## config.mk

```make
export PLATFORM = asap7
export DESIGN_NAME = pulse_train_controller
export DESIGN_NICKNAME = d
export VERILOG_FILES = /design/src/rtl/pulse_train_pkg.sv /design/src/rtl/tick_divider.sv /design/src/rtl/pulse_train_controller.sv
export SDC_FILE = /design/constraint.sdc
export NUM_CORES = 1
export LEC_CHECK = 0
export BUFFER_PORTS_ARGS = -buffer_cell BUFx2_ASAP7_75t_R
export CAP_MARGIN = 40
export CORE_UTILIZATION = 60
export CORNER = BC
export CTS_CLUSTER_DIAMETER = 20
export DETAILED_ROUTE_END_ITERATION = 16
export GPL_ROUTABILITY_DRIVEN = 0
export PLACE_DENSITY = 0.93
export SLEW_MARGIN = 5
export SYNTH_ARGS = -nofsm -noshare
export SYNTH_HDL_FRONTEND = slang
export SYNTH_SLANG_ARGS = --single-unit
```

## constraint.sdc

```tcl
# times in ps, capacitances in fF
create_clock -name clk -period 270 [get_ports clk]
set_input_delay 27 -clock clk [delete_from_list [all_inputs] [get_ports clk]]
set_output_delay 27 -clock clk [all_outputs]
set_load 2 [all_outputs]
```

## src/rtl/pulse_train_pkg.sv

```systemverilog
// ============================================================================
//  pulse_train_pkg -- shared state type and divider sizing helpers
//  Revision: 1.0
// ============================================================================
`default_nettype none

package pulse_train_pkg;

  typedef enum logic [1:0] {
    ST_IDLE = 2'd0,
    ST_RUN  = 2'd1,
    ST_DONE = 2'd2
  } state_e;

  // Clock cycles per half period of the output wave.
  function automatic int CountValue(input int target_hz, input int base_hz);
    return base_hz / (2 * target_hz);
  endfunction

  function automatic int CeilLog2(input int value);
    int result;
    result = 0;
    while ((1 << result) < value) begin
      result = result + 1;
    end
    return result;
  endfunction

endpackage

`default_nettype wire

```

## src/rtl/tick_divider.sv

```systemverilog
// ============================================================================
//  tick_divider -- free-running 0..MAXIMUM_VALUE-1 counter with wrap tick
//  Revision: 1.0
// ============================================================================
`default_nettype none

module tick_divider
  import pulse_train_pkg::*;
#(
  parameter int MAXIMUM_VALUE     = 5,
  parameter int NBITS_FOR_COUNTER = CeilLog2(MAXIMUM_VALUE)
) (
  input  logic                         clk,
  input  logic                         reset,
  input  logic                         clear,
  input  logic                         enable,
  output logic                         tick,
  output logic [NBITS_FOR_COUNTER-1:0] CountOut
);

  localparam logic [NBITS_FOR_COUNTER-1:0] c_last_count =
    NBITS_FOR_COUNTER'(MAXIMUM_VALUE - 1);

  logic [NBITS_FOR_COUNTER-1:0] count_q;
  logic [NBITS_FOR_COUNTER-1:0] count_d;

  always_comb begin
    count_d = count_q;
    if (clear) begin
      count_d = '0;
    end else if (enable) begin
      count_d = (count_q == c_last_count) ? '0 : count_q + 1'b1;
    end
  end

  always_ff @(posedge clk or negedge reset) begin
    if (!reset) begin
      count_q <= '0;
    end else begin
      count_q <= count_d;
    end
  end

  // Clear outranks enable so an abort never produces a stray edge.
  assign tick     = enable && !clear && (count_q == c_last_count);
  assign CountOut = count_q;

endmodule

`default_nettype wire

```

## src/rtl/pulse_train_controller.sv

```systemverilog
// ============================================================================
//  pulse_train_controller -- finite or continuous square-wave pulse trains
//  Revision: 1.0
// ============================================================================
`default_nettype none

module pulse_train_controller
  import pulse_train_pkg::*;
#(
  parameter int BASE_CLK          = 50000000,
  parameter int TARGET_FREQUENCY  = 100000,
  parameter int MAXIMUM_VALUE     = CountValue(TARGET_FREQUENCY, BASE_CLK),
  parameter int NBITS_FOR_COUNTER = CeilLog2(MAXIMUM_VALUE),
  parameter int NBITS_PULSES      = 8
) (
  input  logic                    clk,
  input  logic                    reset,
  input  logic                    start,
  input  logic                    stop,
  input  logic                    continuous,
  input  logic [NBITS_PULSES-1:0] pulse_count,
  output logic                    wave,
  output logic                    busy,
  output logic                    done,
  output logic [NBITS_PULSES-1:0] periods_left
);

  if (MAXIMUM_VALUE < 2) begin : g_bad_maximum
    $error("pulse_train_controller: MAXIMUM_VALUE must be at least 2");
  end

  state_e                  state_q, state_d;
  logic                    wave_q, wave_d;
  logic                    busy_q, busy_d;
  logic                    done_q, done_d;
  logic                    cont_q, cont_d;
  logic [NBITS_PULSES-1:0] left_q, left_d;

  logic                         div_clear;
  logic                         div_enable;
  logic                         tick;
  logic [NBITS_FOR_COUNTER-1:0] count_unused;

  assign div_enable = (state_q == ST_RUN);
  assign div_clear  = (state_q != ST_RUN) || stop;

  tick_divider #(
    .MAXIMUM_VALUE    (MAXIMUM_VALUE),
    .NBITS_FOR_COUNTER(NBITS_FOR_COUNTER)
  ) u_tick_divider (
    .clk     (clk),
    .reset   (reset),
    .clear   (div_clear),
    .enable  (div_enable),
    .tick    (tick),
    .CountOut(count_unused)
  );

  always_comb begin
    state_d = state_q;
    wave_d  = wave_q;
    left_d  = left_q;
    cont_d  = cont_q;
    case (state_q)
      ST_IDLE: begin
        wave_d = 1'b0;
        if (start && !stop) begin
          left_d  = pulse_count;
          cont_d  = continuous;
          state_d = ((pulse_count == '0) && !continuous) ? ST_DONE : ST_RUN;
        end
      end
      ST_RUN: begin
        if (stop) begin
          state_d = ST_IDLE;
          wave_d  = 1'b0;
          left_d  = '0;
        end else if (tick) begin
          wave_d = !wave_q;
          // A falling edge closes one full period of a finite train.
          if (wave_q && !cont_q) begin
            left_d = left_q - 1'b1;
            if (left_q == NBITS_PULSES'(1)) begin
              state_d = ST_DONE;
            end
          end
        end
      end
      ST_DONE: begin
        wave_d  = 1'b0;
        state_d = ST_IDLE;
      end
      default: begin
        state_d = ST_IDLE;
        wave_d  = 1'b0;
        left_d  = '0;
      end
    endcase
    busy_d = (state_d == ST_RUN);
    done_d = (state_d == ST_DONE);
  end

  always_ff @(posedge clk or negedge reset) begin
    if (!reset) begin
      state_q <= ST_IDLE;
      wave_q  <= 1'b0;
      busy_q  <= 1'b0;
      done_q  <= 1'b0;
      cont_q  <= 1'b0;
      left_q  <= '0;
    end else begin
      state_q <= state_d;
      wave_q  <= wave_d;
      busy_q  <= busy_d;
      done_q  <= done_d;
      cont_q  <= cont_d;
      left_q  <= left_d;
    end
  end

  assign wave         = wave_q;
  assign busy         = busy_q;
  assign done         = done_q;
  assign periods_left = left_q;

endmodule

`default_nettype wire

```

## asap7_excerpts/config.mk

```make
# From asap7/config.mk (excerpt)
# A value set with ?= is a default, which the design's own settings replace.
export DONT_USE_CELLS          = *x1p*_ASAP7* *xp*_ASAP7*
export DONT_USE_CELLS          += SDF* ICG*
export IO_PLACER_H             ?= M4
export IO_PLACER_V             ?= M5
export PLACE_DENSITY ?= 0.60
export MIN_ROUTING_LAYER       ?= M2
export MIN_CLK_ROUTING_LAYER   ?= M4
export MAX_ROUTING_LAYER       ?= M7
```

## asap7_excerpts/tech.lef

```lef
# From asap7/lef/asap7_tech_1x_201209.lef (excerpt)
LAYER M2
  TYPE ROUTING ;
  DIRECTION HORIZONTAL ;
  WIDTH 0.018 ;
  PITCH 0.045 0.036 ;
END M2
LAYER M3
  TYPE ROUTING ;
  DIRECTION VERTICAL ;
  PITCH 0.036 ;
  WIDTH 0.018 ;
END M3
LAYER M4
  TYPE ROUTING ;
  DIRECTION HORIZONTAL ;
  PITCH 0.048 ;
  WIDTH 0.024 ;
END M4
LAYER M5
  TYPE ROUTING ;
  DIRECTION VERTICAL ;
  PITCH 0.048 ;
  WIDTH 0.024 ;
END M5
LAYER M6
  TYPE ROUTING ;
  DIRECTION HORIZONTAL ;
  PITCH 0.064 ;
  WIDTH 0.032 ;
END M6
LAYER M7
  TYPE ROUTING ;
  DIRECTION VERTICAL ;
  PITCH 0.064 ;
  WIDTH 0.032 ;
  TYPE ROUTING ;
  DIRECTION VERTICAL ;
END M7
# From asap7/lef/asap7sc7p5t_28_R_1x_220121a.lef (excerpt)
SITE asap7sc7p5t
  CLASS CORE ;
  SIZE 0.054 BY 0.270 ;
END asap7sc7p5t
```

## asap7_excerpts/setRC.tcl

```tcl
# From asap7/setRC.tcl (excerpt)
# kohm/um and fF/um, for estimates until the routed wires are extracted.
set_layer_rc -layer M2 -resistance 4.62311E-02 -capacitance 1.84542E-01
set_layer_rc -layer M3 -resistance 3.63251E-02 -capacitance 1.53955E-01
set_layer_rc -layer M4 -resistance 2.03083E-02 -capacitance 1.89434E-01
set_layer_rc -layer M5 -resistance 1.93005E-02 -capacitance 1.71593E-01
set_layer_rc -layer M6 -resistance 1.18619E-02 -capacitance 1.76146E-01
set_layer_rc -layer M7 -resistance 1.25311E-02 -capacitance 1.47030E-01
set_wire_rc -signal -resistance 3.23151E-02 -capacitance 1.73323E-01
set_wire_rc -clock -resistance 5.13971E-02 -capacitance 1.44549E-01
```

## asap7_excerpts/cells.lib

```liberty
/* Excerpt of the cell library that the flow read, with its values unchanged. It holds, for a
   selection of cell families, the type with the most instances after synthesis (run 1). Some cells
   of the worst setup path after layout (run 1) are included. Some of that path's arcs have their
   delay table, with only the index points near the path's slews and loads. Where several tables fit
   an arc's edges, the slowest sets its delay; tables that set no delay on this path are left out.
   Units and nominal conditions, the same in each file, are given once. Everything else is left out.
   */
/* asap7/lib/NLDM/asap7sc7p5t_AO_RVT_FF_nldm_211120.lib.gz */
library (asap7sc7p5t_AO_RVT_FF_nldm_211120) {
  delay_model : table_lookup;
  capacitive_load_unit (1,ff);
  leakage_power_unit : "1pW";
  time_unit : "1ps";
  voltage_unit : "1V";
  nom_temperature : 0;
  nom_voltage : 0.77;
  operating_conditions (PVT_0P77V_0C) {
    process : 1;
    temperature : 0;
    voltage : 0.77;
  }
  lu_table_template (delay_template_7x7_x1) {
    variable_1 : input_net_transition;
    variable_2 : total_output_net_capacitance;
  }
  cell (AO22x1_ASAP7_75t_R) {
    area : 0.13122;
    pin (Y) {
      direction : output;
      function : "(A1 * A2) + (B1 * B2)";
      timing () {
        related_pin : "A1";
        timing_sense : positive_unate;
        timing_type : combinational;
        when : "(A2 * !B1 * B2)";
        cell_fall (delay_template_7x7_x1) {
          index_1 ("20, 40, 80");
          index_2 ("5.76, 11.52");
          values ( \
            "35.3119, 48.8463", \
            "39.3349, 52.9019", \
            "45.3797, 59.007" \
          );
        }
      }
      timing () {
        related_pin : "A1";
        timing_sense : positive_unate;
        timing_type : combinational;
        when : "(A2 * !B1 * !B2)";
        cell_rise (delay_template_7x7_x1) {
          index_1 ("10, 20, 40");
          index_2 ("0.72, 1.44");
          values ( \
            "16.8069, 19.223", \
            "18.6559, 21.0806", \
            "21.5205, 23.9699" \
          );
        }
      }
    }
    pin (A1) {
      direction : input;
      capacitance : 0.415121;
    }
    pin (A2) {
      direction : input;
      capacitance : 0.451093;
    }
    pin (B1) {
      direction : input;
      capacitance : 0.439486;
    }
    pin (B2) {
      direction : input;
      capacitance : 0.466129;
    }
  }
  cell (AO32x1_ASAP7_75t_R) {
    area : 0.11664;
    leakage_power () {
      value : 81.0493;
    }
    pin (Y) {
      direction : output;
      function : "(A1 * A2 * A3) + (B1 * B2)";
    }
    pin (A1) {
      direction : input;
      capacitance : 0.555933;
    }
    pin (A2) {
      direction : input;
      capacitance : 0.469737;
    }
    pin (A3) {
      direction : input;
      capacitance : 0.517448;
    }
    pin (B1) {
      direction : input;
      capacitance : 0.485909;
    }
    pin (B2) {
      direction : input;
      capacitance : 0.443089;
    }
  }
}
/* asap7/lib/NLDM/asap7sc7p5t_INVBUF_RVT_FF_nldm_220122.lib.gz */
library (asap7sc7p5t_INVBUF_RVT_FF_nldm_211120) {
  lu_table_template (delay_template_7x7_x1) {
    variable_1 : input_net_transition;
    variable_2 : total_output_net_capacitance;
  }
  cell (INVx1_ASAP7_75t_R) {
    area : 0.04374;
    leakage_power () {
      value : 32.6162;
    }
    pin (Y) {
      direction : output;
      function : "!A";
    }
    pin (A) {
      direction : input;
      capacitance : 0.683716;
    }
  }
  cell (INVx5_ASAP7_75t_R) {
    area : 0.10206;
    pin (Y) {
      direction : output;
      function : "!A";
      timing () {
        related_pin : "A";
        timing_sense : negative_unate;
        timing_type : combinational;
        cell_fall (delay_template_7x7_x1) {
          index_1 ("20, 40, 80, 160");
          index_2 ("2.88, 5.76, 11.52");
          values ( \
            "6.59726, 9.01964, 12.7441", \
            "8.20061, 11.4463, 16.4159", \
            "10.0308, 14.3484, 21.0467", \
            "11.8806, 17.6703, 26.6137" \
          );
        }
      }
    }
    pin (A) {
      direction : input;
      capacitance : 3.22842;
    }
  }
}
/* asap7/lib/NLDM/asap7sc7p5t_SIMPLE_RVT_FF_nldm_211120.lib.gz */
library (asap7sc7p5t_SIMPLE_RVT_FF_nldm_250407) {
  lu_table_template (delay_template_7x7) {
    variable_1 : input_net_transition;
    variable_2 : total_output_net_capacitance;
  }
  cell (AND3x1_ASAP7_75t_R) {
    area : 0.08748;
    cell_leakage_power : 64.4823;
    leakage_power () {
      value : 64.4823;
    }
    pin (Y) {
      direction : output;
      function : "(A * B * C)";
    }
    pin (A) {
      direction : input;
      capacitance : 0.653322;
    }
    pin (B) {
      direction : input;
      capacitance : 0.612447;
    }
    pin (C) {
      direction : input;
      capacitance : 0.645417;
    }
  }
  cell (AND3x4_ASAP7_75t_R) {
    area : 0.20412;
    pin (Y) {
      direction : output;
      function : "(A * B * C)";
      timing () {
        related_pin : "B";
        timing_sense : positive_unate;
        timing_type : combinational;
        cell_fall (delay_template_7x7) {
          index_1 ("10, 20, 40");
          index_2 ("5.76, 11.52");
          values ( \
            "22.814, 26.9339", \
            "26.1985, 30.3186", \
            "32.3238, 36.4965" \
          );
        }
      }
    }
    pin (A) {
      direction : input;
      capacitance : 1.08526;
    }
    pin (B) {
      direction : input;
      capacitance : 1.04071;
    }
    pin (C) {
      direction : input;
      capacitance : 1.07619;
    }
  }
  cell (NOR2x2_ASAP7_75t_R) {
    area : 0.1458;
    pin (Y) {
      direction : output;
      function : "(!A * !B)";
      timing () {
        related_pin : "B";
        timing_sense : negative_unate;
        timing_type : combinational;
        cell_rise (delay_template_7x7) {
          index_1 ("40, 80, 160");
          index_2 ("1.44, 2.88, 5.76");
          values ( \
            "11.6423, 15.2468, 21.14", \
            "14.76, 19.5049, 27.2185", \
            "18.9692, 25.131, 35.1373" \
          );
        }
      }
    }
    pin (A) {
      direction : input;
      capacitance : 2.10831;
    }
    pin (B) {
      direction : input;
      capacitance : 2.22658;
    }
  }
  cell (OR3x1_ASAP7_75t_R) {
    area : 0.08748;
    cell_leakage_power : 72.8067;
    leakage_power () {
      value : 72.8067;
    }
    pin (Y) {
      direction : output;
      function : "(A) + (B) + (C)";
    }
    pin (A) {
      direction : input;
      capacitance : 0.653695;
    }
    pin (B) {
      direction : input;
      capacitance : 0.613187;
    }
    pin (C) {
      direction : input;
      capacitance : 0.646268;
    }
  }
}
/* asap7/lib/NLDM/asap7sc7p5t_SEQ_RVT_FF_nldm_220123.lib */
library (asap7sc7p5t_SEQ_RVT_FF_nldm_220123) {
  lu_table_template (delay_template_7x7) {
    variable_1 : input_net_transition;
    variable_2 : total_output_net_capacitance;
  }
  cell (DFFASRHQNx1_ASAP7_75t_R) {
    area : 0.37908;
    leakage_power () {
      value : 190.671;
    }
    pin (QN) {
      direction : output;
      function : "IQN";
      timing () {
        related_pin : "CLK";
        timing_sense : non_unate;
        timing_type : rising_edge;
        cell_rise (delay_template_7x7) {
          index_1 ("10, 20, 40");
          index_2 ("5.76, 11.52");
          values ( \
            "57.5094, 74.0094", \
            "60.2201, 76.7139", \
            "64.1477, 80.6348" \
          );
        }
      }
    }
    pin (CLK) {
      direction : input;
      capacitance : 0.503152;
    }
    pin (D) {
      direction : input;
      capacitance : 0.623429;
    }
    pin (RESETN) {
      direction : input;
      capacitance : 0.802909;
    }
    pin (SETN) {
      direction : input;
      capacitance : 1.16446;
    }
    ff (IQN,IQNN) {
      clear : "!SETN";
      clocked_on : "CLK";
      next_state : "!D";
      preset : "!RESETN";
    }
  }
}
```

# Cells and area after synthesis (run 1), for the excerpt's cell types
# synth_cells_by_type
cell_type,count,total_area_um2
DFFASRHQNx1,20,7.582
INVx1,13,0.569
OR3x1,12,1.050
AND3x1,11,0.962
AO32x1,7,0.816
AO22x1,3,0.394
AND3x4,1,0.204
NOR2x2,1,0.146
INVx5,1,0.102
types not in the excerpt (24),54,5.715
all cells,123,17.540

# Worst setup path after layout (run 1), arc by arc
# Loads are pin plus wire capacitance. Wire resistance can move a delay away from a plain table lookup.
# layout_path_start
path_type,register to register
launch_clock_arrival_ps,33.1
# layout_arcs
cell_type,pins,edge_in_out,wire_delay_in_ps,input_transition_ps,fanout,output_load_fF,cell_delay_ps
DFFASRHQNx1,CLK->QN,rise->rise,0.0,23.8,10,8.95,69.8
INVx5,A->Y,rise->fall,0.7,64.3,3,2.64,8.9
AND3x4,B->Y,fall->fall,0.3,13.0,15,10.30,26.4
AO22x1,A1->Y,fall->fall,1.0,20.5,9,8.09,40.4
NOR2x2,B->Y,fall->rise,0.9,46.4,8,5.75,21.9
AO22x1,A1->Y,rise->rise,0.3,29.3,1,0.70,19.9
# layout_capture
t_arrival_ps,223.6
required_time_ps,290.9
slack_ps,67.3

==> flow_summary.ini, run 1 <==
[outcome]
status = finished clean

[setup_path]
worstPathRequired_ps = 291
cp.arrival_ps = 224
crit_path_start = state_q[0]
worst_r2r_path_depth = 5
rr_startpoint = state_q[0]
startpoint_type = flop
cp-end-kind = flop
crit_path_max_fanout = 15
rrSetupSlack_ps = 67
r2r-end = periods_left[1]
crit_type = reg2reg

[power]
cellLeakagePower_uw = 0.00960
ir_drop_mv = 5.58
cellPowerDensity_nw_per_um2 = 11800

[cells_and_area]
n_antenna_cell = 0
nNetsFinal = 179
layout_common_cells = BUFx2, DFFASRHQNx1, TIEHIx1
final_common_cell = BUFx2
syn_to_final_growth_pct = 19.0
multi_input_area_um2 = 8.60
ff_latch_area_um2 = 7.58
final_layout_size_suffix_gt1_share_pct = 33.5
nFillCells = 147

[drt]
routedWlPerCell_um = 1.70
vias = 1363
wl_m4_um = 45
wl_m3_um = 179
drtPass1Iterations = 3
m2_length_um = 106
drt_iter0_markers = 7
route.antenna.remaining_nets = 0
drc = 0
via_per_inst = 6.75
totalWireLength_um = 344

[logic_synthesis]
synth-xor-area-share_pct = 2.74
seq_area_frac_synth_pct = 43.2
avgSynthCellArea_um2 = 0.143
synth-compound-area-share_pct = 17.0
syn-cell-area_um2 = 17.5
yosys.area_share.simple_pct = 29.3
yosys_warnings = 1
synthCells = 123
synth_comb_area_leader = simple AND/OR/NAND/NOR gates
synthDistinctLibCells = 33
synth_adder_area_share_pct = 0
synth_seq_cells = 20

[timing]
hold_viol = 0
fmax_ghz = 4.93
maxSlewHeadroom_pct = 79.9
maxSlewViolCount = 0
finalSetupViolCount = 0
final.setup.tns_ps = 0
whs_ps = 4.68
fin_crit_ps = 203
grt_setup_unrepaired = no
finalClockSkew_ps = 2.62
worst_pin_slew_ps = 64.3
timing.final.crit_share_pct = 75.1
setup_slack_ps = 67.3

[min_path]
hp-class = in2reg
min_path_cells = 2
min_from = continuous
whs_endpoint = cont_q

[clock_tree]
cts_tree = done
root_buffer = BUFx2
cts_num_sinks = 20
cts_buffer_depth = 2
clk_latency_ps = 33
clk_pin_slew_worst_paths_ps = 24
numCtsBuffers = 3
htreeDepth = 1
cts_setup_buffers = 0

[grt]
grt_max_degree = 21
grt_pass1_wl_um = 576
grt_usage_pct = 8.50
gr-total-overflow = 0
grt_pass1_vias = 1301

[placement]
place_ws_ps = 72.9
portBuffers = 23
hpwl_um = 271

[floorplan]
rows = 19
core_area_um2 = 27.4
die_y_um = 7.41
dieWidth_um = 7.41
initial_core_util_pct = 64.0
dieArea_um2 = 54.8
ioPinCount = 24

[job]
cap_violations = 0
## layer usage
metal / vias to the layer above / part of all wire [%] / track usage, %
M7: - / 0 / 0
M6: 0 / 0 / 0
M5: 0 / 3.5 / 2.53
M4: 17 / 13 / 2.55
M3: 121 / 52 / 17.8
M2: 726 / 31 / 18.7
M1: 499 / - / -
## worst max path at each step
| stage | cells after the start | end | slack (ps) |
|---|---|---|---|
| floorplan | 5 | u_tick_divider.CountOut[7] | 82 |
| global placement | 5 | u_tick_divider.CountOut[7] | 76 |
| detailed placement | 5 | periods_left[0] | 73 |
| CTS | 5 | periods_left[2] | 70 |
| global route | 5 | periods_left[2] | 64 |
| finish | 5 | periods_left[1] | 67 |
## where the power goes
group          internal, uW  switching, uW  leakage [uW]
registers              93.7           14.7       0.00214
clock network          15.3           31.9      0.000130
logic                  42.8           47.6       0.00734
total                   152           94.2       0.00960
## registers in the layout, indices dropped and copies added (netlist names)
register and count:
periods_left 8, done 1, cont_q 1, wave 1
state_q 1, u_tick_divider.CountOut 8
## cell type report
| class | count | share of cell area (%) |
|---|---|---|
| clock buffer | 3 | 1.05 |
| inverter | 15 | 3.49 |
| multi-input combinational | 82 | 41.2 |
| sequential | 20 | 36.3 |
| tap | 38 | 5.31 |
| tie | 20 | 4.19 |
| timing repair buffer | 24 | 8.39 |
## per-stage QoR
stage	utilization [%]	cell area, um2	power, uW	instances
floorplan	-	18.4	176	142
global placement	75.0	20.6	199	198
detailed placement	75.0	20.6	200	198
CTS	76.1	20.9	245	202
global route	76.1	20.9	254	202
finish	76.1	20.9	246	202
## synth_stat cells
library cell	n	share of area, %
AO21x1	3	1.5
OR2x4	1	0.67
OA21x2	3	1.7
XOR2x2	2	1.8
INVx5	1	0.58
OA211x2	1	0.67
BUFx2	2	0.83
NOR2x2	1	0.83
DFFASRHQNx1	20	43
AOI21x1	2	1.3
OR2x2	1	0.50
OR3x2	2	1.2
AND4x1	1	0.58
OAI21x1	1	0.67
NAND2x1	6	3.0
BUFx3	2	1.0
NOR2x1	5	2.5
OR4x1	4	2.3
OR4x2	1	0.67
BUFx12f	1	1.5
OR5x1	1	0.67
AO22x2	5	4.2
AND3x1	11	5.5
AND2x4	1	0.83
INVx2	1	0.33
AND3x4	1	1.2
AO32x1	7	4.7
AO22x1	3	2.2
AND2x2	6	3.0
OR3x1	12	6.0
INVx1	13	3.2
TIEHIx1	1	0.25
XNOR2x2	1	0.91
## kinds of logic after synthesis
group / count (synthesis)
flip-flops: 20
AO/OA/AOI/OAI: 25
XOR/XNOR: 3
other: 1
AND/OR/NAND/NOR: 54
buffers and inverters: 20
## critical path: stages (launching register included)
cell and delay, ps:
DFFASRHQNx1 70, INVx5 9, AND3x4 26, AO22x1 40, NOR2x2 22, AO22x1 20
## what timing repair did
action | in CTS | in global routing
setup endpoints to repair | 0 | 0
hold buffers | 1 | 0
gates resized for setup | 0 | 0
hold endpoints to repair | 6 | 0
No activity file was read; power rests on OpenSTA's default activity.
==> run 2: changes to the inputs <==
Settings changed: ABC_AREA from default to 1, CORE_UTILIZATION 60 to 57, PLACE_DENSITY 0.93 to 0.88.
Clock period 270 ps to 207 ps, I/O delays scaled along.
==> run 2 against run 1 <==
  * Global-route usage fell by 0.50 points
  * Area after synthesis rose by 15%
  * Register-to-register slack got worse by 51 ps
  * Flip-flop and latch count did not move
  * Cell area rose by 23%
  * Clock skew rose by 0.62 ps
  * Critical endpoint is now periods_left[2]
==> flow_summary.ini, run 2 <==
[logic_synthesis]
synth-compound-area-share_pct = 17.3
synth_comb_area_leader = simple AND/OR/NAND/NOR gates
avgSynthCellArea_um2 = 0.134
yosys-top-cells-area = DFFASRHQNx1, NAND2x1, NOR2x1
seq_area_frac_synth_pct = 37.5
yosys_most_used_dff = DFFASRHQNx1
synth_adder_area_share_pct = 0
synthTopCellsByCount = INVx1, NAND2x1, DFFASRHQNx1, NOR2x1, OAI21x1
synth-xor-area-share_pct = 2.38
synthDistinctLibCells = 26
yosys.area_share.simple_pct = 35.0
synth_seq_cells = 20
yosys_warnings = 1
synth_top_area_cell = DFFASRHQNx1
yosysMostFrequentCell = INVx1
synth_async_sr_flop_share_pct = 100
synthCells = 151
yosys.area.top_type_share_pct = 37.5
syn-cell-area_um2 = 20.2

[drt]
route.antenna.remaining_nets = 0
drc = 0
dr.max_layer_used = M5
drtPass1Iterations = 2
m2_length_um = 136
wl_m4_um = 38
totalWireLength_um = 388
drt_iter0_markers = 45
routedWlPerCell_um = 1.52
via_per_inst = 5.91
vias = 1506
wl_m3_um = 195

[cells_and_area]
syn_to_final_growth_pct = 26.4
nNetsFinal = 227
final_common_cell = BUFx2
multi_input_area_um2 = 11.1
final_layout_size_suffix_gt1_share_pct = 31.0
fin_util_pct = 76.6
nFillCells = 151
ff_latch_area_um2 = 7.58
n_antenna_cell = 0
layout_common_cells = BUFx2, INVx1, NAND2x1

[floorplan]
rows = 21
core_area_um2 = 33.4
dieArea_um2 = 63.3
ioPinCount = 24
initial_core_util_pct = 60.6
die_y_um = 7.96
dieWidth_um = 7.96

[grt]
grt_pass1_wl_um = 621
grt_pass1_vias = 1454
grt_max_degree = 21
gr-total-overflow = 0
grt_usage_pct = 7.99

[clock_tree]
post_cts_resize_count = 0
numCtsBuffers = 3
root_buffer = BUFx2
clk_latency_ps = 35
cts_buffer_depth = 2
cts_num_sinks = 20
cts_tree = done
clk_pin_slew_worst_paths_ps = 26
htreeDepth = 1

[timing]
fin_crit_ps = 191
maxSlewViolCount = 0
final.setup.tns_ps = 0
worst_pin_slew_ps = 65.7
maxSlewHeadroom_pct = 79.5
timing.final.crit_share_pct = 92.2
grt_setup_unrepaired = no
hold_viol = 0
fmax_ghz = 5.24
finalSetupViolCount = 0
finalClockSkew_ps = 3.24

[job]
cap_violations = 0

[setup_path]
crit_top_cell = NAND2x2
crit_path_max_fanout = 7
worstPathRequired_ps = 230
crit_type = reg2reg
cp_slowest_cell = DFFASRHQNx1
path_cells = NAND2x1, NOR2x1, INVx2, NAND2x2, NAND2x2, BUFx3, NAND2x2, OAI21x1
worst-path-buf-inv = 2
crit_path_start = state_q[0]
rrSetupSlack_ps = 16
worst_r2r_path_depth = 8
r2r-end = periods_left[2]
cp-end-kind = flop
rr_startpoint = state_q[0]
crit_family = simple AND/OR/NAND/NOR gates
cp.depth = 8
cp.arrival_ps = 214
startpoint_type = flop
max_stage_delay_ps = 60

[power]
ir_drop_mv = 9.55
cellLeakagePower_uw = 0.0127
cellPowerDensity_nw_per_um2 = 19200

[placement]
portBuffers = 23
hpwl_um = 281

[min_path]
hp-class = in2async

[outcome]
status = finished clean
==> run 2: cell count changes in the layout (fill, tap and decap cells not counted), moves of 6 or more <==
cell,before,now
NAND2x1,6,21
OR3x1,12,0
BUFx3,0,11
NOR2x1,5,16
OAI21x1,1,12
INVx1,13,23
AO32x1,7,0
NAND2x2,0,6
==> run 2: cell families after synthesis <==
kind of cell / count (synthesis)
simple gates: 70
compound gates: 30
buf+inv: 27
flops: 20
xor+xnor: 3
other cells: 1
==> run 2: final cells by class <==
cell class	instances	share of cell area (%)
multi-input combinational	103	43.2
sequential	20	29.7
timing repair buffer	42	13.2
tap	42	4.79
inverter	24	4.16
tie	20	3.42
clock buffer	4	1.54
==> run 2: report_power, final <==
| part | internal, uW | leakage (uW) | switching [uW] |
|---|---|---|---|
| Sequential | 130 | 0.00213 | 27.0 |
| Combinational | 105 | 0.0103 | 142 |
| Clock | 41.5 | 0.000283 | 46.1 |
==> run 2: worst reg2reg max path, delay by kind of cell, from the launching register on <==
kind	cells	stage delay (ps)
AOI/OAI and AO/OA	1	6
DFF	1	60
and+or+nand+nor	5	77
buffers and inverters	2	37
==> run 2: stage by stage <==
| step | area [um2] | hold slack (ps) | setup WS, ps | std cells | total power, uW |
|---|---|---|---|---|---|
| 3_3_place_gp | 23.8 | 30.4 | 16.6 | 236 | 382 |
| 5_1_grt | 25.6 | 1.68 | 9.48 | 255 | 507 |
| 4_1_cts | 24.7 | 2.29 | 5.78 | 246 | 476 |
| 6_report | 25.6 | 1.44 | 16.2 | 255 | 492 |
| 3_5_place_dp | 23.8 | 31.0 | 10.6 | 236 | 387 |
| 2_1_floorplan | 21.1 | 3.80 | 22.2 | 170 | 345 |
==> run 2: timing repair <==
action                                 in CTS  in global routing
setup buffers                               0                  9
setup endpoints to repair                   0                  2
endpoints found under the hold margin      25                  0
hold buffers                                6                  0
==> run 2: per-layer routing <==
metal  vias to the layer above  GRT usage, %
M6                           0             0
M2                         801          17.4
M4                          17          2.19
M7                           -             0
M1                         584             -
M5                           0          3.26
M3                         104          16.3
==> run 2: worst max-delay path by stage <==
stage / to
after detailed placement: periods_left[7]
after floorplan: periods_left[2]
after global routing: periods_left[2]
after CTS: periods_left[7]
final: periods_left[2]
after global placement: periods_left[7]
==> run 3: changes to the inputs <==
Settings changed: CORE_ASPECT_RATIO from default to 0.9, CORE_UTILIZATION 57 to 58, PLACE_DENSITY 0.88 to 0.89, SYNTH_HIERARCHICAL from default to 1, SYNTH_MINIMUM_KEEP_SIZE from default to 0.
==> run 3 against run 2 <==
  * The run now ends with setup timing unresolved
  * Maximum frequency shrank 8.9%
  * Core utilization grew 0.16 points
  * Clock skew down 0.21 ps
==> flow_summary.ini, run 3 <==
[outcome]
status = complete, but fails checks
failed_checks = setup timing

[min_path]
min_from = pulse_count[0]
hp-class = in2reg
min_path_cells = 3
whs_endpoint = periods_left[0]

[setup_path]
rrSetupSlack_ps = -2
startpoint_type = flop
max_stage_delay_ps = 49
worst-path-buf-inv = 3
crit_family = simple AND/OR/NAND/NOR gates
path_cells = INVx2, NOR2x2, INVx2, OR3x1, NOR3x1, NAND2x1, OAI21x1, AOI21x1, BUFx6f, NOR2x2, AOI21x1
cp.arrival_ps = 231
crit_path_max_fanout = 6
cp.depth = 11
worst_r2r_path_depth = 11
cp-end-kind = flop
worstPathRequired_ps = 228
cp_slowest_cell = DFFASRHQNx1
r2r-end = periods_left[6]
rr_startpoint = done
crit_type = reg2reg

[placement]
place_ws_ps = -0.266
hpwl_um = 315
dpl_cell_area_um2 = 27.1
portBuffers = 23

[clock_tree]
clk_latency_ps = 34
root_buffer = BUFx2
cts_buffer_depth = 2
clk_pin_slew_worst_paths_ps = 23
numCtsBuffers = 3
cts_num_sinks = 20
htreeDepth = 1
cts_tree = done

[cells_and_area]
final_layout_size_suffix_gt1_share_pct = 30.5
nNetsFinal = 251
layout_common_cells = BUFx2, INVx1, NAND2x1
final_common_cell = BUFx2
fin_util_pct = 76.7
final_cell_area_um2 = 28.4
n_antenna_cell = 0
syn_to_final_growth_pct = 25.5

[timing]
worst_pin_slew_ps = 62.2
maxSlewHeadroom_pct = 80.6
fmax_ghz = 4.78
setup_slack_ps = -2.41
maxSlewViolCount = 0
grt_setup_unrepaired = yes
hold_viol = 0
whs_ps = 0.817
timing.final.crit_share_pct = 101
finalSetupViolCount = 6
fin_crit_ps = 209
finalClockSkew_ps = 3.03

[drt]
m2_length_um = 150
drt_iter0_markers = 24
vias = 1628
via_per_inst = 5.86
drtPass1Iterations = 3
totalWireLength_um = 401
routedWlPerCell_um = 1.44
drc = 0
wl_m4_um = 38
wl_m3_um = 200
route.antenna.remaining_nets = 0

[grt]
grt_pass1_vias = 1538
grt_usage_pct = 7.64
grt_max_degree = 21
gr-total-overflow = 0
grt_pass1_wl_um = 668

[floorplan]
die_y_um = 7.93
dieWidth_um = 8.59
initial_core_util_pct = 61.2
rows = 21
ioPinCount = 24
core_area_um2 = 37.0
dieArea_um2 = 68.1

[power]
cellLeakagePower_uw = 0.0145
ir_drop_mv = 4.17
cellPowerDensity_nw_per_um2 = 16800
power_uw = 479

[logic_synthesis]
syn-cell-area_um2 = 22.7
yosys_warnings = 33
avgSynthCellArea_um2 = 0.130
synthCells = 174

[job]
cap_violations = 0
[run 3: worst max-delay path by stage]
stage	startpoint	endpoint	slack, ps
floorplan	done	periods_left[5]	-28
global placement	done	periods_left[7]	2
detailed placement	done	periods_left[6]	-0.3
CTS	done	periods_left[6]	0.8
global route	done	periods_left[6]	-10
finish	done	periods_left[6]	-2
[run 3: stage by stage]
stage               std cells  TNS, ps
floorplan                 192     -212
global placement          266        0
detailed placement        266   -0.266
CTS                       276        0
global route              278    -55.2
finish                    278    -6.01
[run 3: worst reg2reg max path, stage by stage (launching register included)]
cell and delay, ps:
DFFASRHQNx1 49, INVx2 17, NOR2x2 11, INVx2 6
OR3x1 17, NOR3x1 17, NAND2x1 16, OAI21x1 9
AOI21x1 15, BUFx6f 20, NOR2x2 10, AOI21x1 9
[run 3: timing repair]
action / CTS / global route
gates cloned: 1 / 0
gates resized for setup: 1 / 6
hold buffers: 1 / 1
setup buffers: 5 / 1
endpoints found under the hold margin: 20 / 1
setup endpoints to repair: 3 / 8
pin swaps: 4 / 6
[run 3: layout make-up]
cell class / instances / area [um2]
well taps: 42 / 1.22
flip-flops and latches: 20 / 7.58
multi-input cells: 119 / 13.6
inverters: 30 / 1.37
fillers: 175 / 8.62
clock buffers: 3 / 0.219
repair buffers: 44 / 3.60
tie cells: 20 / 0.875
[run 3: layer usage]
metal / part of all wire, % / vias to the layer above / global-route usage (%)
M7: 0 / - / 0
M5: 3.2 / 0 / 2.15
M3: 50 / 85 / 15.8
M1: - / 654 / -
M6: 0 / 0 / 0
M4: 9.5 / 19 / 1.24
M2: 37 / 870 / 17.9
[run 3: power by group]
| group | leakage [uW] | internal [uW] | switching, uW |
|---|---|---|---|
| logic | 0.0122 | 108 | 149 |
| clock network | 0.000130 | 19.9 | 42.0 |
| registers | 0.00217 | 135 | 24.1 |
| total | 0.0145 | 264 | 215 |
